The PDK used here is IHP SG13G2 with a modified .lib file: the timing, capacitance and power values were changed, while the .lef, .gds and wire RC files are unchanged. All results below are for the modified .lib, and differ from what the original PDK gives.

File: src/rtl/mips_run_ctrl_if.sv
// -----------------------------------------------------------------------------
// mips_run_ctrl_if
//
// Bundle between the board-level run control, the MIPS core, and the
// mips_run_ctrl sequencer.
//
// Signals
//   start           control -> ctrl   single-cycle pulse that begins a run
//   stop            control -> ctrl   level, ends the current run
//   cycle_limit     control -> ctrl   run budget in enabled cycles, 0 = unlimited
//   core_pc         core    -> ctrl   current PC of the core
//   core_ifu_Reset  ctrl    -> core   drives the core's ifu_Reset
//   core_Reset      ctrl    -> core   drives the core's Reset
//   core_en         ctrl    -> core   core clock enable
//   busy            ctrl    -> control  run in progress (reset hold or running)
//   done            ctrl    -> control  run finished, core frozen
//   cause           ctrl    -> control  0 none, 1 budget, 2 halt, 3 stop
//   cycles          ctrl    -> control  enabled cycles executed in this/last run
//
// Modports
//   master : the side that drives start/stop/cycle_limit/core_pc
//   slave  : the sequencer itself
// -----------------------------------------------------------------------------
interface mips_run_ctrl_if #(
    parameter int unsigned CNT_W = 32
);
    logic             start;
    logic             stop;
    logic [CNT_W-1:0] cycle_limit;
    logic [31:0]      core_pc;
    logic             core_ifu_Reset;
    logic             core_Reset;
    logic             core_en;
    logic             busy;
    logic             done;
    logic [1:0]       cause;
    logic [CNT_W-1:0] cycles;

    modport master (
        output start,
        output stop,
        output cycle_limit,
        output core_pc,
        input  core_ifu_Reset,
        input  core_Reset,
        input  core_en,
        input  busy,
        input  done,
        input  cause,
        input  cycles
    );

    modport slave (
        input  start,
        input  stop,
        input  cycle_limit,
        input  core_pc,
        output core_ifu_Reset,
        output core_Reset,
        output core_en,
        output busy,
        output done,
        output cause,
        output cycles
    );
endinterface

File: src/rtl/mips_run_ctrl.sv
// -----------------------------------------------------------------------------
// mips_run_ctrl
//
// Run sequencer for the single-cycle MIPS core. On a start it holds the core
// in reset for RST_CYCLES enabled cycles, then lets it execute with core_en
// high, counting enabled cycles. The run ends on an external stop, on a
// self-loop halt (PC unchanged for HALT_REPEAT consecutive samples), or when
// a nonzero cycle budget is used up. In DONE the core is frozen so its state
// can be inspected.
//
// Parameters
//   RST_CYCLES   cycles of core reset after a start (>= 1)
//   HALT_REPEAT  identical consecutive PC samples that count as a halt (>= 2)
//   CNT_W        width of the budget and cycle counter
//
// Ports
//   Clk    system clock, rising edge
//   Reset  synchronous, active-high reset of this block (does not pulse the
//          core's reset; the next start does that)
//   bus    mips_run_ctrl_if slave modport (see interface file)
//
// State table
//   state          | meaning
//   ST_IDLE        | after Reset, all outputs low, waiting for start
//   ST_RESET_HOLD  | core resets and core_en high, counting down RST_CYCLES
//   ST_RUN         | core executing, cycles counting, exit checks active
//   ST_DONE        | core frozen, done high, cause/cycles held
//
// All outputs come straight from registers.
// -----------------------------------------------------------------------------
module mips_run_ctrl #(
    parameter int unsigned RST_CYCLES  = 2,
    parameter int unsigned HALT_REPEAT = 3,
    parameter int unsigned CNT_W       = 32
) (
    input  logic           Clk,
    input  logic           Reset,
    mips_run_ctrl_if.slave bus
);

    localparam int unsigned RST_W  = $clog2(RST_CYCLES + 1);
    localparam int unsigned SAME_W = $clog2(HALT_REPEAT + 1);

    localparam logic [RST_W-1:0]  RST_LOAD  = RST_W'(RST_CYCLES);
    localparam logic [RST_W-1:0]  RST_LAST  = RST_W'(1);
    localparam logic [SAME_W-1:0] SAME_ONE  = SAME_W'(1);
    localparam logic [SAME_W-1:0] HALT_LAST = SAME_W'(HALT_REPEAT - 1);
    localparam logic [CNT_W-1:0]  CNT_ONE   = CNT_W'(1);

    localparam logic [1:0] CAUSE_NONE   = 2'd0;
    localparam logic [1:0] CAUSE_BUDGET = 2'd1;
    localparam logic [1:0] CAUSE_HALT   = 2'd2;
    localparam logic [1:0] CAUSE_STOP   = 2'd3;

    typedef enum logic [1:0] {
        ST_IDLE,
        ST_RESET_HOLD,
        ST_RUN,
        ST_DONE
    } state_t;

    state_t            r_state;
    logic [RST_W-1:0]  r_rst_cnt;
    logic [CNT_W-1:0]  r_limit;
    logic [CNT_W-1:0]  r_cycles;
    logic [1:0]        r_cause;
    logic [31:0]       r_last_pc;
    logic              r_pc_valid;
    logic [SAME_W-1:0] r_same_cnt;
    logic              r_core_rst;
    logic              r_core_en;
    logic              r_busy;
    logic              r_done;

    logic [CNT_W-1:0]  w_cycles_inc;
    logic [SAME_W-1:0] w_same_inc;
    logic              w_match;
    logic              w_halt;
    logic              w_budget;

    // The first RUN sample has no valid predecessor, so it can never match.
    assign w_match      = r_pc_valid && (bus.core_pc == r_last_pc);
    assign w_cycles_inc = r_cycles + CNT_ONE;
    assign w_same_inc   = r_same_cnt + SAME_ONE;
    // HALT_REPEAT equal samples are HALT_REPEAT-1 consecutive matches.
    assign w_halt       = w_match && (w_same_inc == HALT_LAST);
    // Compared against the incremented count so DONE lands on the edge that
    // executes the final budgeted cycle.
    assign w_budget     = (r_limit != '0) && (w_cycles_inc == r_limit);

    always_ff @(posedge Clk) begin
        if (Reset) begin
            r_state    <= ST_IDLE;
            r_rst_cnt  <= '0;
            r_limit    <= '0;
            r_cycles   <= '0;
            r_cause    <= CAUSE_NONE;
            r_last_pc  <= '0;
            r_pc_valid <= 1'b0;
            r_same_cnt <= '0;
            r_core_rst <= 1'b0;
            r_core_en  <= 1'b0;
            r_busy     <= 1'b0;
            r_done     <= 1'b0;
        end else begin
            case (r_state)
                ST_IDLE, ST_DONE: begin
                    if (bus.start) begin
                        r_state    <= ST_RESET_HOLD;
                        r_limit    <= bus.cycle_limit;
                        r_cycles   <= '0;
                        r_cause    <= CAUSE_NONE;
                        r_rst_cnt  <= RST_LOAD;
                        r_pc_valid <= 1'b0;
                        r_same_cnt <= '0;
                        r_core_rst <= 1'b1;
                        r_core_en  <= 1'b1;
                        r_busy     <= 1'b1;
                        r_done     <= 1'b0;
                    end
                end

                ST_RESET_HOLD: begin
                    if (r_rst_cnt == RST_LAST) begin
                        r_state    <= ST_RUN;
                        r_core_rst <= 1'b0;
                    end else begin
                        r_rst_cnt <= r_rst_cnt - RST_LAST;
                    end
                end

                ST_RUN: begin
                    // Unlimited runs wrap the counter silently.
                    r_cycles   <= w_cycles_inc;
                    r_last_pc  <= bus.core_pc;
                    r_pc_valid <= 1'b1;
                    r_same_cnt <= w_match ? w_same_inc : '0;

                    if (bus.stop || w_halt || w_budget) begin
                        r_state   <= ST_DONE;
                        r_core_en <= 1'b0;
                        r_busy    <= 1'b0;
                        r_done    <= 1'b1;
                        if (bus.stop) begin
                            r_cause <= CAUSE_STOP;
                        end else if (w_halt) begin
                            r_cause <= CAUSE_HALT;
                        end else begin
                            r_cause <= CAUSE_BUDGET;
                        end
                    end
                end
            endcase
        end
    end

    assign bus.core_ifu_Reset = r_core_rst;
    assign bus.core_Reset     = r_core_rst;
    assign bus.core_en        = r_core_en;
    assign bus.busy           = r_busy;
    assign bus.done           = r_done;
    assign bus.cause          = r_cause;
    assign bus.cycles         = r_cycles;

endmodule
File: src/flat_wrapper.sv
// flat-port wrapper written by rule: the top's interface ports become plain ports
module mips_run_ctrl_flat 
#(
    parameter int unsigned RST_CYCLES  = 2,
    parameter int unsigned HALT_REPEAT = 3,
    parameter int unsigned CNT_W       = 32
)
  (Clk, Reset, bus_start, bus_stop, bus_cycle_limit, bus_core_pc, bus_core_ifu_Reset, bus_core_Reset, bus_core_en, bus_busy, bus_done, bus_cause, bus_cycles);
  mips_run_ctrl_if #(.CNT_W(CNT_W)) bus_i ();
  input  logic Clk;
  input  logic Reset;
  input wire logic [$bits(bus_i.start)-1:0] bus_start;
  input wire logic [$bits(bus_i.stop)-1:0] bus_stop;
  input wire logic [$bits(bus_i.cycle_limit)-1:0] bus_cycle_limit;
  input wire logic [$bits(bus_i.core_pc)-1:0] bus_core_pc;
  output wire logic [$bits(bus_i.core_ifu_Reset)-1:0] bus_core_ifu_Reset;
  output wire logic [$bits(bus_i.core_Reset)-1:0] bus_core_Reset;
  output wire logic [$bits(bus_i.core_en)-1:0] bus_core_en;
  output wire logic [$bits(bus_i.busy)-1:0] bus_busy;
  output wire logic [$bits(bus_i.done)-1:0] bus_done;
  output wire logic [$bits(bus_i.cause)-1:0] bus_cause;
  output wire logic [$bits(bus_i.cycles)-1:0] bus_cycles;
  assign bus_i.start = bus_start;
  assign bus_i.stop = bus_stop;
  assign bus_i.cycle_limit = bus_cycle_limit;
  assign bus_i.core_pc = bus_core_pc;
  assign bus_core_ifu_Reset = bus_i.core_ifu_Reset;
  assign bus_core_Reset = bus_i.core_Reset;
  assign bus_core_en = bus_i.core_en;
  assign bus_busy = bus_i.busy;
  assign bus_done = bus_i.done;
  assign bus_cause = bus_i.cause;
  assign bus_cycles = bus_i.cycles;
  mips_run_ctrl #(.RST_CYCLES(RST_CYCLES), .HALT_REPEAT(HALT_REPEAT), .CNT_W(CNT_W)) u_core (.Clk(Clk), .Reset(Reset), .bus(bus_i));
endmodule
File: config.mk
export PLATFORM = ihp-sg13g2
export DESIGN_NAME = mips_run_ctrl_flat
export DESIGN_NICKNAME = d
export VERILOG_FILES = /design/src/rtl/mips_run_ctrl_if.sv /design/src/rtl/mips_run_ctrl.sv /design/src/flat_wrapper.sv
export SDC_FILE = /design/constraint.sdc
export NUM_CORES = 1
export LEC_CHECK = 0
export ABC_AREA = 0
export BUFFER_PORTS_ARGS = -buffer_cell sg13g2_buf_1
export CAP_MARGIN = 20
export CORE_UTILIZATION = 35
export CTS_BUF_LIST = sg13g2_buf_8
export CTS_CLUSTER_DIAMETER = 30
export DETAILED_ROUTE_END_ITERATION = 10
export GPL_TIMING_DRIVEN = 1
export LIB_FILES = /design/modified/sg13g2_stdcell_typ_1p20V_25C.lib
export PLACE_DENSITY_LB_ADDON = 0.12
export RECOVER_POWER = 25
export SYNTH_ARGS = -nofsm -noshare
export SYNTH_HDL_FRONTEND = slang
export SYNTH_SLANG_ARGS = --single-unit
File: constraint.sdc
create_clock -name Clk -period 2.7 [get_ports Clk]
set_input_delay 0 -clock Clk [delete_from_list [all_inputs] [get_ports Clk]]
set_output_delay 0 -clock Clk [all_outputs]
set_load 0.005 [all_outputs]
File: ihp-sg13g2_excerpts/config.mk
# Excerpt of ihp-sg13g2/config.mk
# A value set with ?= is a default, which the design's own settings replace.
export DONT_USE_CELLS += \
sg13g2_lgcp_1 \
sg13g2_sighold \
sg13g2_slgcp_1 \
sg13g2_dfrbp_2
export MIN_ROUTING_LAYER    ?= Metal2
export MAX_ROUTING_LAYER    ?= Metal5
File: ihp-sg13g2_excerpts/tech.lef
# Excerpt of ihp-sg13g2/lef/sg13g2_tech.lef
LAYER Metal1
  TYPE ROUTING ;
  DIRECTION HORIZONTAL ;
  PITCH 0.42 ;
  WIDTH 0.16 ;
END Metal1
LAYER Metal2
  TYPE ROUTING ;
  DIRECTION VERTICAL ;
  PITCH 0.48 ;
  WIDTH 0.20 ;
END Metal2
LAYER Metal3
  TYPE ROUTING ;
  DIRECTION HORIZONTAL ;
  PITCH 0.42 ;
  WIDTH 0.20 ;
END Metal3
LAYER Metal4
  TYPE ROUTING ;
  DIRECTION VERTICAL ;
  PITCH 0.48 ;
  WIDTH 0.20 ;
END Metal4
LAYER Metal5
  TYPE ROUTING ;
  DIRECTION HORIZONTAL ;
  PITCH 0.42 ;
  WIDTH 0.20 ;
END Metal5
# Excerpt of ihp-sg13g2/lef/sg13g2_stdcell.lef
SITE CoreSite
  CLASS CORE ;
  SIZE 0.48 BY 3.78 ;
END CoreSite
File: ihp-sg13g2_excerpts/setRC.tcl
# Excerpt of ihp-sg13g2/setRC.tcl
# Resistance in kohm and capacitance in pF, per um of wire. Final timing uses extracted values instead.
set_layer_rc -layer Metal2 -resistance 2.53519E-03 -capacitance 1.69121E-04
set_layer_rc -layer Metal3 -resistance 1.54329E-03 -capacitance 1.82832E-04
set_layer_rc -layer Metal4 -resistance 6.31424E-04 -capacitance 1.66454E-04
set_layer_rc -layer Metal5 -resistance 6.84051E-04 -capacitance 8.57431E-05
set_wire_rc -signal -resistance 2.07259E-03 -capacitance 1.73072E-04
set_wire_rc -clock -resistance 2.48603E-03 -capacitance 1.44812E-04
File: ihp-sg13g2_excerpts/modified/cells.lib
/* modified .lib: these are not the original PDK's values */
/* Excerpt of the modified library that the flow read. It holds, for a selection of cell families,
   the type with the most instances after synthesis of the first run. Some cells of the worst setup
   path after layout of the first run are included. Delay tables are given for some arcs of that
   path, cut to the rows and columns near its slews and loads. Of an arc's conditions, only those
   that set its delay on the path are kept. Further tables are examples, with their first few index
   points only. Other cells, attributes and tables are omitted. */
/* /design/modified/sg13g2_stdcell_typ_1p20V_25C.lib (modified) */
library (sg13g2_stdcell_typ_1p20V_25C) {
  delay_model : table_lookup;
  capacitive_load_unit (1,pf);
  leakage_power_unit : "1pW";
  time_unit : "1ns";
  voltage_unit : "1V";
  input_threshold_pct_fall : 50;
  input_threshold_pct_rise : 50;
  nom_voltage : 1.2;
  output_threshold_pct_fall : 50;
  output_threshold_pct_rise : 50;
  slew_lower_threshold_pct_fall : 20;
  slew_lower_threshold_pct_rise : 20;
  slew_upper_threshold_pct_fall : 80;
  slew_upper_threshold_pct_rise : 80;
  power_lut_template (POWER_7x7ds1) {
    variable_1 : input_transition_time;
    variable_2 : total_output_net_capacitance;
  }
  lu_table_template (TIMING_DELAY_7x7ds1) {
    variable_1 : input_net_transition;
    variable_2 : total_output_net_capacitance;
  }
  power_lut_template (passive_POWER_7x1ds1) {
    variable_1 : input_transition_time;
  }
  cell (sg13g2_a21oi_1) {
    area : 9.072;
    cell_leakage_power : 162.557;
    pin (Y) {
      direction : "output";
      function : "!((A1*A2)+B1)";
      internal_power () {
        related_pin : "B1";
        rise_power (POWER_7x7ds1) {
          index_1 ("0.0186, 0.0966, 0.174");
          index_2 ("0.001, 0.0234, 0.039");
          values ( \
            "0.0015213, 0.00182483, 0.00179683", \
            "0.00148097, 0.00165601, 0.00168859", \
            "0.00158544, 0.00160408, 0.00164444" \
          );
        }
      }
    }
    pin (A1) {
      direction : "input";
      capacitance : 0.00358656;
    }
    pin (A2) {
      direction : "input";
      capacitance : 0.00362889;
    }
    pin (B1) {
      direction : "input";
      capacitance : 0.00342517;
    }
  }
  cell (sg13g2_a221oi_1) {
    area : 14.5152;
    pin (Y) {
      direction : "output";
      function : "!((A1*A2)+(B1*B2)+C1)";
      timing () {
        related_pin : "B1";
        timing_sense : negative_unate;
        timing_type : combinational;
        when : "(A1 * !A2 * B2 * !C1)";
        cell_fall (TIMING_DELAY_7x7ds1) {
          index_1 ("0.0966, 0.174, 0.3294");
          index_2 ("0.001, 0.0234, 0.039");
          values ( \
            "0.129755, 0.307217, 0.41621", \
            "0.163481, 0.36997, 0.484603", \
            "0.210455, 0.46994, 0.60265" \
          );
        }
      }
    }
    pin (A1) {
      direction : "input";
      capacitance : 0.00353019;
    }
    pin (A2) {
      direction : "input";
      capacitance : 0.00357294;
    }
    pin (B1) {
      direction : "input";
      capacitance : 0.00348019;
    }
    pin (B2) {
      direction : "input";
      capacitance : 0.0035945;
    }
    pin (C1) {
      direction : "input";
      capacitance : 0.00339852;
    }
  }
  cell (sg13g2_and2_1) {
    area : 9.072;
    cell_leakage_power : 166.508;
    pin (X) {
      direction : "output";
      function : "(A*B)";
    }
    pin (A) {
      direction : "input";
      capacitance : 0.00269511;
    }
    pin (B) {
      direction : "input";
      capacitance : 0.00268829;
    }
  }
  cell (sg13g2_and4_1) {
    area : 14.5152;
    pin (X) {
      direction : "output";
      function : "(A*B*C*D)";
      timing () {
        related_pin : "B";
        timing_sense : positive_unate;
        timing_type : combinational;
        cell_rise (TIMING_DELAY_7x7ds1) {
          index_1 ("0.0186, 0.0966");
          index_2 ("0.001, 0.0234");
          values ( \
            "0.164582, 0.271928", \
            "0.202589, 0.310303" \
          );
        }
      }
    }
    pin (A) {
      direction : "input";
      capacitance : 0.00251196;
    }
    pin (B) {
      direction : "input";
      capacitance : 0.00264554;
    }
    pin (C) {
      direction : "input";
      capacitance : 0.00264066;
    }
    pin (D) {
      direction : "input";
      capacitance : 0.0026491;
    }
  }
  cell (sg13g2_buf_1) {
    area : 7.2576;
    cell_leakage_power : 101.492;
    pin (X) {
      direction : "output";
      function : "A";
      timing () {
        related_pin : "A";
        timing_sense : positive_unate;
        timing_type : combinational;
        cell_rise (TIMING_DELAY_7x7ds1) {
          index_1 ("0.0966, 0.174, 0.3294, 0.6408");
          index_2 ("0.001, 0.0234, 0.039");
          values ( \
            "0.0987394, 0.177581, 0.229521", \
            "0.123508, 0.203227, 0.255068", \
            "0.158161, 0.241218, 0.292961", \
            "0.204747, 0.29632, 0.347619" \
          );
        }
      }
    }
    pin (A) {
      direction : "input";
      capacitance : 0.00255763;
    }
  }
  cell (sg13g2_dfrbpq_1) {
    area : 48.9888;
    cell_leakage_power : 612.619;
    pin (Q) {
      direction : "output";
      function : "IQ";
      timing () {
        related_pin : "CLK";
        timing_sense : non_unate;
        timing_type : rising_edge;
        cell_rise (TIMING_DELAY_7x7ds1) {
          index_1 ("0.0186, 0.0966");
          index_2 ("0.001, 0.0234, 0.039");
          values ( \
            "0.276672, 0.392154, 0.468823", \
            "0.343173, 0.459673, 0.536547" \
          );
        }
      }
    }
    pin (CLK) {
      direction : "input";
      capacitance : 0.00337901;
      internal_power () {
        rise_power (passive_POWER_7x1ds1) {
          index_1 ("0.0186, 0.0966, 0.174");
          values ( \
            "0.00618621, 0.00596988, 0.00598466" \
          );
        }
      }
    }
    pin (D) {
      direction : "input";
      capacitance : 0.00173194;
    }
    pin (RESET_B) {
      direction : "input";
      capacitance : 0.00620573;
    }
    ff (IQ,IQN) {
      clear : "RESET_B'";
      clocked_on : "CLK";
      next_state : "D";
    }
  }
  cell (sg13g2_inv_1) {
    area : 5.4432;
    cell_leakage_power : 94.5048;
    pin (Y) {
      direction : "output";
      function : "!(A)";
      timing () {
        related_pin : "A";
        timing_sense : negative_unate;
        timing_type : combinational;
        cell_rise (TIMING_DELAY_7x7ds1) {
          index_1 ("0.0186, 0.0966");
          index_2 ("0.001, 0.0234");
          values ( \
            "0.0304358, 0.125647", \
            "0.0589534, 0.188521" \
          );
        }
      }
    }
    pin (A) {
      direction : "input";
      capacitance : 0.00286745;
    }
  }
  cell (sg13g2_mux2_1) {
    area : 18.144;
    cell_leakage_power : 325.167;
    pin (X) {
      direction : "output";
      function : "(!S*A0)+(S*A1)";
      timing () {
        related_pin : "A0";
        timing_sense : positive_unate;
        timing_type : combinational;
        cell_rise (TIMING_DELAY_7x7ds1) {
          index_1 ("0.0186, 0.0966, 0.174");
          index_2 ("0.001, 0.0234, 0.039");
          values ( \
            "0.0972031, 0.184091, 0.238706", \
            "0.140898, 0.228195, 0.282929", \
            "0.170631, 0.259027, 0.313937" \
          );
        }
      }
    }
    pin (A0) {
      direction : "input";
      capacitance : 0.00358691;
    }
    pin (A1) {
      direction : "input";
      capacitance : 0.00372115;
    }
    pin (S) {
      direction : "input";
      capacitance : 0.0065149;
    }
  }
  cell (sg13g2_nand2_1) {
    area : 7.2576;
    cell_leakage_power : 92.62;
    pin (Y) {
      direction : "output";
      function : "!(A*B)";
      internal_power () {
        related_pin : "B";
        rise_power (POWER_7x7ds1) {
          index_1 ("0.0186, 0.0966");
          index_2 ("0.001, 0.0234, 0.039");
          values ( \
            "0.00168797, 0.00181564, 0.00179428", \
            "0.00155596, 0.00169785, 0.00170234" \
          );
        }
      }
    }
    pin (A) {
      direction : "input";
      capacitance : 0.00259734;
    }
    pin (B) {
      direction : "input";
      capacitance : 0.00268031;
    }
  }
  cell (sg13g2_nand4_1) {
    area : 10.8864;
    pin (Y) {
      direction : "output";
      function : "!(A*B*C*D)";
      timing () {
        related_pin : "D";
        timing_sense : negative_unate;
        timing_type : combinational;
        cell_fall (TIMING_DELAY_7x7ds1) {
          index_1 ("0.174, 0.3294");
          index_2 ("0.001, 0.0234, 0.039");
          values ( \
            "0.173305, 0.429407, 0.598531", \
            "0.208911, 0.485001, 0.658377" \
          );
        }
      }
    }
    pin (A) {
      direction : "input";
      capacitance : 0.00258393;
    }
    pin (B) {
      direction : "input";
      capacitance : 0.00270931;
    }
    pin (C) {
      direction : "input";
      capacitance : 0.00272616;
    }
    pin (D) {
      direction : "input";
      capacitance : 0.00269941;
    }
  }
  cell (sg13g2_nor2_1) {
    area : 7.2576;
    cell_leakage_power : 63.0219;
    pin (Y) {
      direction : "output";
      function : "!(A+B)";
    }
    pin (A) {
      direction : "input";
      capacitance : 0.00282783;
    }
    pin (B) {
      direction : "input";
      capacitance : 0.00271473;
    }
  }
  cell (sg13g2_nor4_2) {
    area : 21.7728;
    pin (Y) {
      direction : "output";
      function : "!(A+B+C+D)";
      timing () {
        related_pin : "C";
        timing_sense : negative_unate;
        timing_type : combinational;
        cell_rise (TIMING_DELAY_7x7ds1) {
          index_1 ("0.174, 0.3294, 0.6408");
          index_2 ("0.001, 0.0468, 0.078");
          values ( \
            "0.184823, 0.587853, 0.84904", \
            "0.217009, 0.657245, 0.920884", \
            "0.259636, 0.782852, 1.06188" \
          );
        }
      }
    }
    pin (A) {
      direction : "input";
      capacitance : 0.00535576;
    }
    pin (B) {
      direction : "input";
      capacitance : 0.00531696;
    }
    pin (C) {
      direction : "input";
      capacitance : 0.00527502;
    }
    pin (D) {
      direction : "input";
      capacitance : 0.00514659;
    }
  }
  cell (sg13g2_o21ai_1) {
    area : 9.072;
    cell_leakage_power : 102.578;
    pin (Y) {
      direction : "output";
      function : "!((A1+A2)*B1)";
      timing () {
        related_pin : "A1";
        timing_sense : negative_unate;
        timing_type : combinational;
        cell_rise (TIMING_DELAY_7x7ds1) {
          index_1 ("0.0186, 0.0966, 0.174");
          index_2 ("0.001, 0.0234");
          values ( \
            "0.0761993, 0.254935", \
            "0.108697, 0.291876", \
            "0.129828, 0.323492" \
          );
        }
      }
    }
    pin (A1) {
      direction : "input";
      capacitance : 0.00343898;
    }
    pin (A2) {
      direction : "input";
      capacitance : 0.00340741;
    }
    pin (B1) {
      direction : "input";
      capacitance : 0.00327382;
    }
  }
  cell (sg13g2_or2_1) {
    area : 9.072;
    cell_leakage_power : 180.385;
    pin (X) {
      direction : "output";
      function : "(A+B)";
      timing () {
        related_pin : "A";
        timing_sense : positive_unate;
        timing_type : combinational;
        cell_fall (TIMING_DELAY_7x7ds1) {
          index_1 ("0.0966, 0.174");
          index_2 ("0.001, 0.0234");
          values ( \
            "0.13918, 0.213816", \
            "0.162558, 0.239113" \
          );
        }
      }
    }
    pin (A) {
      direction : "input";
      capacitance : 0.00264156;
    }
    pin (B) {
      direction : "input";
      capacitance : 0.00245792;
    }
  }
  cell (sg13g2_tiehi) {
    area : 7.2576;
    cell_leakage_power : 62.1307;
    pin (L_HI) {
      direction : "output";
      function : "1";
    }
  }
  cell (sg13g2_xor2_1) {
    area : 14.5152;
    cell_leakage_power : 303.1;
    pin (X) {
      direction : "output";
      function : "(A^B)";
      timing () {
        related_pin : "B";
        timing_sense : positive_unate;
        timing_type : combinational;
        when : "!A";
        cell_rise (TIMING_DELAY_7x7ds1) {
          index_1 ("0.0186, 0.0966, 0.174, 0.3294");
          index_2 ("0.001, 0.0234");
          values ( \
            "0.107048, 0.290786", \
            "0.151832, 0.338675", \
            "0.182279, 0.369232", \
            "0.227233, 0.414644" \
          );
        }
      }
    }
    pin (A) {
      direction : "input";
      capacitance : 0.00787102;
    }
    pin (B) {
      direction : "input";
      capacitance : 0.00703579;
    }
  }
}
Results with the modified .lib:
# Cells and area after synthesis of the first run, for the excerpt's cell types
[synth_cell_usage]
columns = ["cell", "n", "total_area_um2"]
rows = [
  ["nand2_1", 151, 1095.9],
  ["a21oi_1", 120, 1088.6],
  ["dfrbpq_1", 108, 5290.8],
  ["buf_1", 54, 391.9],
  ["nor2_1", 53, 384.7],
  ["xor2_1", 38, 551.6],
  ["o21ai_1", 33, 299.4],
  ["nand4_1", 23, 250.4],
  ["inv_1", 22, 119.8],
  ["and2_1", 14, 127.0],
  ["mux2_1", 10, 181.4],
  ["or2_1", 8, 72.6],
  ["and4_1", 7, 101.6],
  ["nor4_2", 4, 87.1],
  ["a221oi_1", 3, 43.5],
  ["tiehi", 1, 7.3],
  ["types not in the excerpt (17)", 181, 2082.3],
  ["total", 830, 12175.8],
]

# Worst setup path after layout of the first run, arc by arc
# With extracted wires. A load is pins plus wire; the timer also models wire resistance, so a delay can differ from the table's value at that load.
[layout_launch]
path_type = "reg2reg"
launch_clk_at_ns = 0.3166
[layout_path_arcs]
columns = ["cell", "arc", "edges", "input_wire_delay_ns", "in_slew_ns", "load_pF", "arc_delay_ns"]
rows = [
  ["dfrbpq_1", "CLK to Q", "rise to rise", 0.0000, 0.0517, 0.0258, 0.4323],
  ["nand4_1", "D to Y", "rise to fall", 0.0002, 0.1954, 0.0085, 0.2646],
  ["nor4_2", "C to Y", "fall to rise", 0.0001, 0.1851, 0.0093, 0.2609],
  ["buf_1", "A to X", "rise to rise", 0.0001, 0.2200, 0.0035, 0.1428],
  ["and4_1", "B to X", "rise to rise", 0.0000, 0.0383, 0.0220, 0.2744],
  ["xor2_1", "B to X", "rise to rise", 0.0004, 0.1459, 0.0052, 0.2062],
  ["a221oi_1", "B1 to Y", "rise to fall", 0.0000, 0.1263, 0.0054, 0.1793],
  ["or2_1", "A to X", "fall to fall", 0.0001, 0.1436, 0.0102, 0.1846],
  ["nor4_2", "A to Y", "fall to rise", 0.0000, 0.0561, 0.0171, 0.3106],
  ["a21o_1", "A2 to X", "rise to rise", 0.0004, 0.2847, 0.0026, 0.2913],
]
[layout_path_end]
arrival_ns = 2.8652
required_time_ns = 2.7943
path_slack_ns = -0.0710

Results with the modified .lib:
==> results of run 1 <==
## cells by family after synthesis
kind of cell / count (synthesis) / share of synthesized area
other: 1 / 0.0005961
and+or+nand+nor: 379 / 0.2757
AOI/OAI and AO/OA: 184 / 0.1443
buffers and inverters: 92 / 0.06318
DFF: 108 / 0.4345
muxes: 10 / 0.01490
xor gates and xnor gates: 56 / 0.06676
## worst max-delay path: cells and delay by family (launching register included)
kind	cells	cell delay, ns
XOR/XNOR	1	0.21
AND/OR/NAND/NOR	5	1.28
flip-flops	1	0.43
buffers and inverters	1	0.14
AO/OA/AOI/OAI	2	0.47
## per-stage QoR
step | setup slack (ns) | TNS [ns] | instances | hold slack [ns]
2_1_floorplan | -0.006304 | -0.006304 | 937 | 0.1995
3_3_place_gp | -0.009735 | -0.01048 | 1105 | 0.2771
3_5_place_dp | -0.07498 | -0.2430 | 1105 | 0.2864
4_1_cts | -0.04092 | -0.07639 | 1198 | 0.0007459
5_1_grt | -0.3033 | -1.264 | 1201 | 0.02604
6_report | -0.07096 | -0.1602 | 1201 | 0.02236
## flip-flops by register name, indices dropped and copies added, names as in the netlist
name                   cells
u_core.bus.cycles         32
u_core.r_last_pc          32
u_core.r_limit            32
u_core.bus.cause           2
u_core.r_rst_cnt           2
u_core.r_same_cnt          2
u_core.r_state             2
u_core.bus.core_Reset      1
u_core.bus.core_en         1
u_core.bus.done            1
u_core.r_pc_valid          1
## metal layers
metal / share of wire / GRT usage / vias up
Metal1: - / - / 3540
Metal4: 0.025 / 0.001609 / 2
Metal3: 0.46 / 0.1306 / 79
Metal5: 0.0013 / 0 / -
Metal2: 0.52 / 0.1871 / 2965
## power breakdown
| group | switching, W | internal, W | total, W |
|---|---|---|---|
| clock network | 0.000474 | 0.000332 | 0.000807 |
| registers | 0.0000295 | 0.00124 | 0.00127 |
| logic | 0.000185 | 0.000111 | 0.000297 |
## how the worst max path moves through the flow
stage | end | slack, ns | cells after the start
after floorplan | u_core.bus.done | -0.006 | 11
after global placement | u_core.bus.done | -0.01 | 9
after detailed placement | u_core.bus.done | -0.07 | 9
after CTS | u_core.bus.done | -0.04 | 9
after global routing | u_core.bus.cause[0] | -0.30 | 9
final | u_core.bus.cause[0] | -0.07 | 9
## repair_timing
item | CTS | global route
endpoints found under the setup margin | 5 | 5
setup buffers | 3 | 1
pin swaps | 13 | 2
endpoints found under the hold margin | 58 | 2
hold buffers | 58 | 2
resized for setup | 5 | 3
## synthesized netlist by cell type, drive strengths merged, types with 18 or more instances
library cell	count	area (sq um)
a21oi	120	1089
buf	70	649.6
dfrbpq	108	5291
inv	22	119.8
nand2	151	1096
nand4	23	250.4
nor2	53	384.7
nor3	18	163.3
nor4	24	304.8
o21ai	33	299.4
xnor2	18	261.3
xor2	38	551.6
## area by class of cell
| class | count | area [sq um] | area share |
|---|---|---|---|
| clock buffers | 17 | 401.0 | 0.02576 |
| clock inverters | 15 | 81.65 | 0.005245 |
| inverters | 22 | 119.8 | 0.007692 |
| multi-input cells | 629 | 6116 | 0.3929 |
| flip-flops and latches | 108 | 5296 | 0.3402 |
| tie cells | 108 | 783.8 | 0.05035 |
| repair buffers | 302 | 2769 | 0.1779 |
==> results.json, run 1 <==
{
  "worst_setup_path_startpoint": "u_core.bus.cycles[20]",
  "holdPathStages": 3,
  "rows": 48,
  "clkTransAtPathRegs_ns": 0.05,
  "final_core_util": 0.4607,
  "timing.final.ws_setup_ns": -0.07096,
  "global_route_wire_length_before_repair_mm": 44.04,
  "layout_commonest_cell": "sg13g2_buf_1",
  "pins_over_their_fanout_limit": 1,
  "outcome": "finished with violations",
  "layout-area-overhead-vs-synth_pct": 27.85,
  "crit_chain": "nand4_1, nor4_2, buf_1, and4_1, xor2_1, a221oi_1, or2_1, nor4_2, a21o_1",
  "worst_path_largest_cell_delay_ns": 0.43,
  "final_setup_skew_ns": 0.01065,
  "die_w_um": 221.5,
  "hold_path.startpoint": "bus_core_pc[25]",
  "static-leakage-power_nw": 1281,
  "ys_seq_elements": 108,
  "post_route_cells_drive_above_1_share": 0.03164,
  "mappedNetlistArea_sq_um": 12180,
  "critPathMaxFanout": 4,
  "slew_violations": 0,
  "insertedDiodeCount": 0,
  "critPathKind": "flop to flop",
  "initial_util": 0.3603,
  "layout_common_cells": "sg13g2_buf_1, sg13g2_nand2_1, sg13g2_a21oi_1",
  "design_power_total_w": 0.002372,
  "worst_pin_slew_ns": 0.4572,
  "avgRoutedWirePerCell_um": 23.64,
  "hpwlAfterDp_mm": 22.48,
  "reg2reg_to": "u_core.bus.cause[0]",
  "vias_in_the_first_global_route": 6756,
  "detail_route.vias_per_cell": 5.484,
  "num-nets-final": 1256,
  "hold-path-endpoint": "u_core.r_last_pc[25]",
  "finalSetupViolCount": 4,
  "wirelength_metal2_mm": 14.67,
  "metal3WireLength_mm": 12.98,
  "crit_path_end_kind": "flop",
  "detailroute.wirelength.metal4_um": 699,
  "finalWirelength_mm": 28.39,
  "ctsRootBufferMaster": "sg13g2_buf_8",
  "die_height_um": 221.5,
  "grt_antenna_before_repair": 0,
  "postSynth.topFlopCell": "sg13g2_dfrbpq_1",
  "placed_cell_area_sq_um": 14070,
  "crit_path_frequent_cell": "sg13g2_nor4_2",
  "rr_startpoint": "u_core.bus.cycles[20]",
  "synth.lib_cells_used.distinct": 33,
  "netlist_instances": 830,
  "yosysSeqAreaShare": 0.4345,
  "postLayoutCellArea_sq_um": 15570,
  "cp_data_required_time_ns": 2.79,
  "detailedRoute.firstIterationViolations": 268,
  "global_route.overflow_total": 0,
  "tritoncts": "done",
  "cts_made_buffers": 17,
  "unrepaired_setup_endpoints_after_global_routing": "yes",
  "cts_max_level": 4,
  "boundaryPins": 107,
  "clk_path_buf_depth": 2,
  "timing.reg2reg.setup_slack_ns": -0.07,
  "drt_pass1_iterations": 4,
  "class_of_the_tightest_hold_or_removal_check": "primary input to flop",
  "fmax_ghz": 0.3609,
  "grt_max_degree": 17,
  "clock_sink_count": 108,
  "power.density_cell_area_nw_per_um2": 152.4,
  "layout.filler_cells": 2135,
  "post_synth.cell_area_avg_sq_um": 14.67,
  "drc_errors": 0,
  "ir_drop_mv": 4.827,
  "postRouteAntennaNets": 0,
  "source_to_sink_clock_delay_at_the_later_pin_of_the_worst_skew_pair_ns": 0.32,
  "synth_warnings": 1,
  "final.period_utilization": 1.026,
  "critPathLaunchType": "flop",
  "floorplan.tapcells": 0,
  "worst_path_max_delay_cell": "sg13g2_dfrbpq_1",
  "port_buffers": 106,
  "worst_slew_margin_rel": 0.8177,
  "cap_violations": 0,
  "dieArea_sq_um": 49070,
  "finalWeightedCongestion": 0.4986,
  "placeableCoreArea_sq_um": 33790,
  "timing_hold_violations_final": 0,
  "worst_ep_arrival_time_ns": 2.87,
  "failing_checks": "max-fanout violations, negative setup slack",
  "grt_usage": 0.07851,
  "r2r.worst_path.cells": 9,
  "num_vias": 6586,
  "post-route-min-period_ns": 2.771
}
Power figures use the tool's default switching activity.
==> run 2, diff against run 1 <==
TNS_END_PERCENT = 30   (was not set)
Results with the modified .lib:
==> results.json, run 2 (synthesis results as in run 1) <==
{
  "worst_slew_margin_rel": 0.8178,
  "holdPathStages": 3,
  "critPathMaxFanout": 8,
  "finalWeightedCongestion": 0.4986,
  "num-nets-final": 1255,
  "failing_checks": "max-fanout violations, negative setup slack",
  "r2r.worst_path.cells": 10,
  "die_height_um": 221.5,
  "initial_util": 0.3603,
  "final_core_util": 0.4603,
  "placed_cell_area_sq_um": 14070,
  "ir_drop_mv": 4.826,
  "worst_pin_slew_ns": 0.4569,
  "rows": 48,
  "postRouteAntennaNets": 0,
  "insertedDiodeCount": 0,
  "worst_path_max_delay_cell": "sg13g2_dfrbpq_2",
  "wirelength_metal2_mm": 14.63,
  "clkTransAtPathRegs_ns": 0.05,
  "detailedRoute.firstIterationViolations": 278,
  "drc_errors": 0,
  "clk_path_buf_depth": 2,
  "post_route_cells_drive_above_1_share": 0.03083,
  "cts_max_level": 4,
  "critPathKind": "flop to flop",
  "outcome": "finished with violations",
  "critPathLaunchType": "flop",
  "final_setup_skew_ns": 0.01291,
  "port_buffers": 106,
  "reg2reg_to": "u_core.bus.cause[0]",
  "grt_max_degree": 17,
  "placeableCoreArea_sq_um": 33790,
  "clock_sink_count": 108,
  "pins_over_their_fanout_limit": 1,
  "source_to_sink_clock_delay_at_the_later_pin_of_the_worst_skew_pair_ns": 0.32,
  "static-leakage-power_nw": 1282,
  "cpLargestDelayFamily": "simple AND/OR/NAND/NOR gates",
  "hpwlAfterDp_mm": 22.48,
  "floorplan.tapcells": 0,
  "timing.final.ws_setup_ns": -0.1000,
  "metal3WireLength_mm": 12.97,
  "avgRoutedWirePerCell_um": 23.63,
  "critPathBufInv": 2,
  "hold_path.startpoint": "bus_core_pc[25]",
  "boundaryPins": 107,
  "timing.reg2reg.setup_slack_ns": -0.10,
  "global_route.overflow_total": 0,
  "post-route-min-period_ns": 2.800,
  "rr_startpoint": "u_core.bus.cycles[5]",
  "layout_common_cells": "sg13g2_buf_1, sg13g2_nand2_1, sg13g2_a21oi_1",
  "postLayoutCellArea_sq_um": 15550,
  "crit_path_end_kind": "flop",
  "layout_commonest_cell": "sg13g2_buf_1",
  "power.density_cell_area_nw_per_um2": 152.6,
  "cp_data_required_time_ns": 2.79,
  "crit_path_frequent_cell": "sg13g2_a21o_1",
  "crit_chain": "buf_1, nand2b_1, a21o_1, a22oi_1, or4_1, nor4_1, nand4_1, buf_2, nor4_2, a21o_1",
  "class_of_the_tightest_hold_or_removal_check": "primary input to flop",
  "dieArea_sq_um": 49070,
  "layout-area-overhead-vs-synth_pct": 27.75,
  "finalWirelength_mm": 28.36,
  "worst_ep_arrival_time_ns": 2.89,
  "drt_pass1_iterations": 4,
  "finalSetupViolCount": 5,
  "cts_made_buffers": 17,
  "grt_antenna_before_repair": 0,
  "vias_in_the_first_global_route": 6756,
  "cap_violations": 0,
  "slew_violations": 0,
  "design_power_total_w": 0.002374,
  "hold-path-endpoint": "u_core.r_last_pc[25]",
  "ctsRootBufferMaster": "sg13g2_buf_8",
  "detail_route.vias_per_cell": 5.477,
  "timing_hold_violations_final": 0,
  "grt_usage": 0.07851,
  "finalSetupTns_ns": -0.3490,
  "fmax_ghz": 0.3571,
  "die_w_um": 221.5,
  "tritoncts": "done",
  "num_vias": 6572,
  "detailroute.wirelength.metal4_um": 755,
  "final.period_utilization": 1.037,
  "unrepaired_setup_endpoints_after_global_routing": "yes",
  "global_route_wire_length_before_repair_mm": 44.04,
  "worst_path_largest_cell_delay_ns": 0.34
}
run 2: cell types whose count changed in the layout (fill, tap and decap cells not counted):
| cell | change |
|---|---|
| sg13g2_buf_1 | -1 |
| sg13g2_a21oi_2 | -1 |
| sg13g2_a21oi_1 | +1 |
run 2: where the power goes:
group          switching [W]  internal [W]
clock               0.000476      0.000332
combinational       0.000185      0.000111
sequential         0.0000295       0.00124
total               0.000691       0.00168
run 2: tightest hold or removal path: cells and delay by family:
family                 cells  cell delay (ns)
AO/OA/AOI/OAI              1             0.10
buffers and inverters      1             0.09
AND/OR/NAND/NOR            1             0.06
run 2: final cells by class:
class | count | area [sq um]
clock buffer | 17 | 401.0
multi-input combinational | 629 | 6111
timing repair buffer | 301 | 2762
inverter | 22 | 119.8
tie | 108 | 783.8
clock inverter | 15 | 81.65
sequential | 108 | 5296
fill | 2132 | 18240
run 2: timing repair:
| action | 4_1_cts | 5_1_grt |
|---|---|---|
| setup buffers | 3 | 0 |
| resized for setup | 5 | 2 |
| endpoints found under the hold margin | 58 | 2 |
| endpoints found under the setup margin | 5 | 5 |
| pin swaps | 13 | 2 |
| hold buffers | 58 | 2 |
run 2: per-layer routing:
layer	part of all wire	track usage
Metal2	0.52	0.1871
Metal3	0.46	0.1306
Metal4	0.027	0.001609
Metal5	0	0
run 2: how the worst max path moves through the flow:
| stage | start | endpoint | slack, ns | cells after the start |
|---|---|---|---|---|
| 2_1_floorplan | u_core.bus.cycles[6] | u_core.bus.done | -0.006 | 11 |
| 3_3_place_gp | u_core.bus.cycles[5] | u_core.bus.done | -0.01 | 9 |
| 3_5_place_dp | u_core.bus.cycles[4] | u_core.bus.done | -0.07 | 9 |
| 4_1_cts | u_core.bus.cycles[4] | u_core.bus.done | -0.04 | 9 |
| 5_1_grt | u_core.bus.cycles[4] | u_core.bus.cause[0] | -0.32 | 9 |
| 6_report | u_core.bus.cycles[5] | u_core.bus.cause[0] | -0.10 | 10 |
run 2: stage by stage:
stage | worst slack (ns) | std cells | hold WS, ns
finish | -0.1000 | 1200 | 0.02333
global route | -0.3190 | 1200 | 0.02604
CTS | -0.04092 | 1198 | 0.0007459
detailed placement | -0.07498 | 1105 | 0.2864
global placement | -0.009735 | 1105 | 0.2771
floorplan | -0.006304 | 937 | 0.1995
==> run 3, diff against run 2 <==
CTS_BUF_LIST = sg13g2_buf_4 sg13g2_buf_8 sg13g2_buf_16   (was sg13g2_buf_8)
Results with the modified .lib:
==> results.json, run 3 (synthesis results as in run 1) <==
{
  "outcome": "finished with violations",
  "failing_checks": "max-fanout violations, negative setup slack",
  "wirelength_metal2_mm": 14.81,
  "rows": 48,
  "timing.reg2reg.setup_slack_ns": -0.11,
  "critPathLaunchType": "flop",
  "worst_case_setup_slack_after_placement_ns": -0.07498,
  "layout_common_cells": "sg13g2_buf_1, sg13g2_nand2_1, sg13g2_a21oi_1",
  "die_height_um": 221.5,
  "pins_over_their_fanout_limit": 1,
  "worst_slew_margin_rel": 0.8291,
  "tritoncts": "done",
  "ctsRootBufferMaster": "sg13g2_buf_8",
  "critPathMaxFanout": 3,
  "postLayoutCellArea_sq_um": 15990,
  "cts_max_level": 4,
  "hold_path.startpoint": "Reset",
  "placeableCoreArea_sq_um": 33790,
  "cap_violations": 0,
  "layout_commonest_cell": "sg13g2_buf_1",
  "initial_util": 0.3603,
  "global_route.overflow_total": 0,
  "detailedRoute.firstIterationViolations": 256,
  "holdPathStages": 2,
  "power.density_cell_area_nw_per_um2": 173.2,
  "avgRoutedWirePerCell_um": 23.64,
  "placed_cell_area_sq_um": 14070,
  "boundaryPins": 107,
  "floorplan.tapcells": 0,
  "worst_ep_arrival_time_ns": 2.99,
  "reg2reg_to": "u_core.bus.cause[0]",
  "drt_pass1_iterations": 4,
  "port_buffers": 106,
  "hpwlAfterDp_mm": 22.48,
  "insertedDiodeCount": 0,
  "critPathKind": "flop to flop",
  "layout-area-overhead-vs-synth_pct": 31.29,
  "grt_usage": 0.07897,
  "timing.final.ws_setup_ns": -0.1099,
  "dieArea_sq_um": 49070,
  "metal3WireLength_mm": 13.04,
  "finalSetupViolCount": 5,
  "num_vias": 6633,
  "worst_path_max_delay_cell": "sg13g2_dfrbpq_2",
  "crit_chain": "and4_1, and4_2, nand4_1, xnor2_1, nor4_2, nand4_1, buf_2, nor4_2, a21o_1",
  "final.period_utilization": 1.041,
  "die_w_um": 221.5,
  "slew_violations": 0,
  "post-route-min-period_ns": 2.810,
  "cp_data_required_time_ns": 2.88,
  "postRouteAntennaNets": 0,
  "dp.cells": 1105,
  "worst_pin_slew_ns": 0.4286,
  "cts_made_buffers": 17,
  "rr_startpoint": "u_core.bus.cycles[4]",
  "class_of_the_tightest_hold_or_removal_check": "primary input to flop",
  "num-nets-final": 1261,
  "source_to_sink_clock_delay_at_the_later_pin_of_the_worst_skew_pair_ns": 0.41,
  "unrepaired_setup_endpoints_after_global_routing": "yes",
  "grt_antenna_before_repair": 0,
  "vias_in_the_first_global_route": 6782,
  "layoutNonFillerInstCount": 1206,
  "worst_path_largest_cell_delay_ns": 0.35,
  "holdWs_ns": 0.002159,
  "clkTransAtPathRegs_ns": 0.04,
  "global_route_wire_length_before_repair_mm": 44.26,
  "static-leakage-power_nw": 1265,
  "finalWirelength_mm": 28.51,
  "layout.filler_cells": 2101,
  "detailroute.wirelength.metal4_um": 652,
  "grt_max_degree": 17,
  "fmax_ghz": 0.3559,
  "r2r.worst_path.cells": 9,
  "drc_errors": 0,
  "clock_sink_count": 108,
  "detail_route.vias_per_cell": 5.500,
  "clk_path_buf_depth": 2,
  "ir_drop_mv": 7.389,
  "finalWeightedCongestion": 0.4986,
  "hold-path-endpoint": "u_core.r_last_pc[28]",
  "crit_path_end_kind": "flop",
  "final_setup_skew_ns": 0.01458,
  "post_route_cells_drive_above_1_share": 0.03068,
  "timing_hold_violations_final": 0
}
run 3: cell count changes in the layout (fill, tap and decap cells not counted), sizes merged:
cell	change
dlygate4sd3	+6
run 3: per-layer routing:
metal | up-vias | share of wire | GRT usage
Metal1 | 3559 | - | -
Metal2 | 2968 | 0.52 | 0.1903
Metal3 | 104 | 0.46 | 0.1298
Metal4 | 2 | 0.023 | 0.001609
Metal5 | - | 0.00025 | 0
run 3: metrics by stage:
stage,utilization,total power (W),setup TNS [ns]
after CTS,0.4736,0.002812,-0.07980
after floorplan,-,0.001439,-0.006304
after detailed placement,0.4163,0.001545,-0.2430
final,0.4731,0.002769,-0.3979
after global routing,0.4731,0.002909,-1.384
after global placement,0.4163,0.001546,-0.01048
run 3: how the worst max path moves through the flow:
stage                         start             endpoint  slack [ns]  cells past startpoint
2_1_floorplan  u_core.bus.cycles[6]      u_core.bus.done      -0.006                     11
4_1_cts        u_core.bus.cycles[4]      u_core.bus.done       -0.04                      9
5_1_grt        u_core.bus.cycles[4]  u_core.bus.cause[0]       -0.32                      9
3_3_place_gp   u_core.bus.cycles[5]      u_core.bus.done       -0.01                      9
6_report       u_core.bus.cycles[4]  u_core.bus.cause[0]       -0.11                      9
3_5_place_dp   u_core.bus.cycles[4]      u_core.bus.done       -0.07                      9
run 3: what timing repair did:
item	in CTS	in global routing
setup buffers	3	0
gates resized for setup	4	2
pin swaps	13	1
hold buffers	66	0
hold endpoints to repair	64	0
setup endpoints to repair	5	5
run 3: critical path, delay by kind of cell (launching register included):
family	cells	cell delay (ns)
buf+inv	1	0.18
simple gates	6	1.51
xor+xnor	1	0.25
flops	1	0.35
compound gates	1	0.29
run 3: layout make-up:
cell class	count	area [sq um]	area share
Tie cell	108	783.8	0.04903
Timing Repair Buffer	307	2845	0.1780
Clock buffer	17	749.3	0.04687
Sequential cell	108	5296	0.3313
Multi-Input combinational cell	629	6111	0.3822
Clock inverter	15	81.65	0.005107
Inverter	22	119.8	0.007491
run 3: where the power goes:
group / internal [W] / switching [W]
registers: 0.00124 / 0.0000298
clock network: 0.000639 / 0.000558
logic: 0.000114 / 0.000187
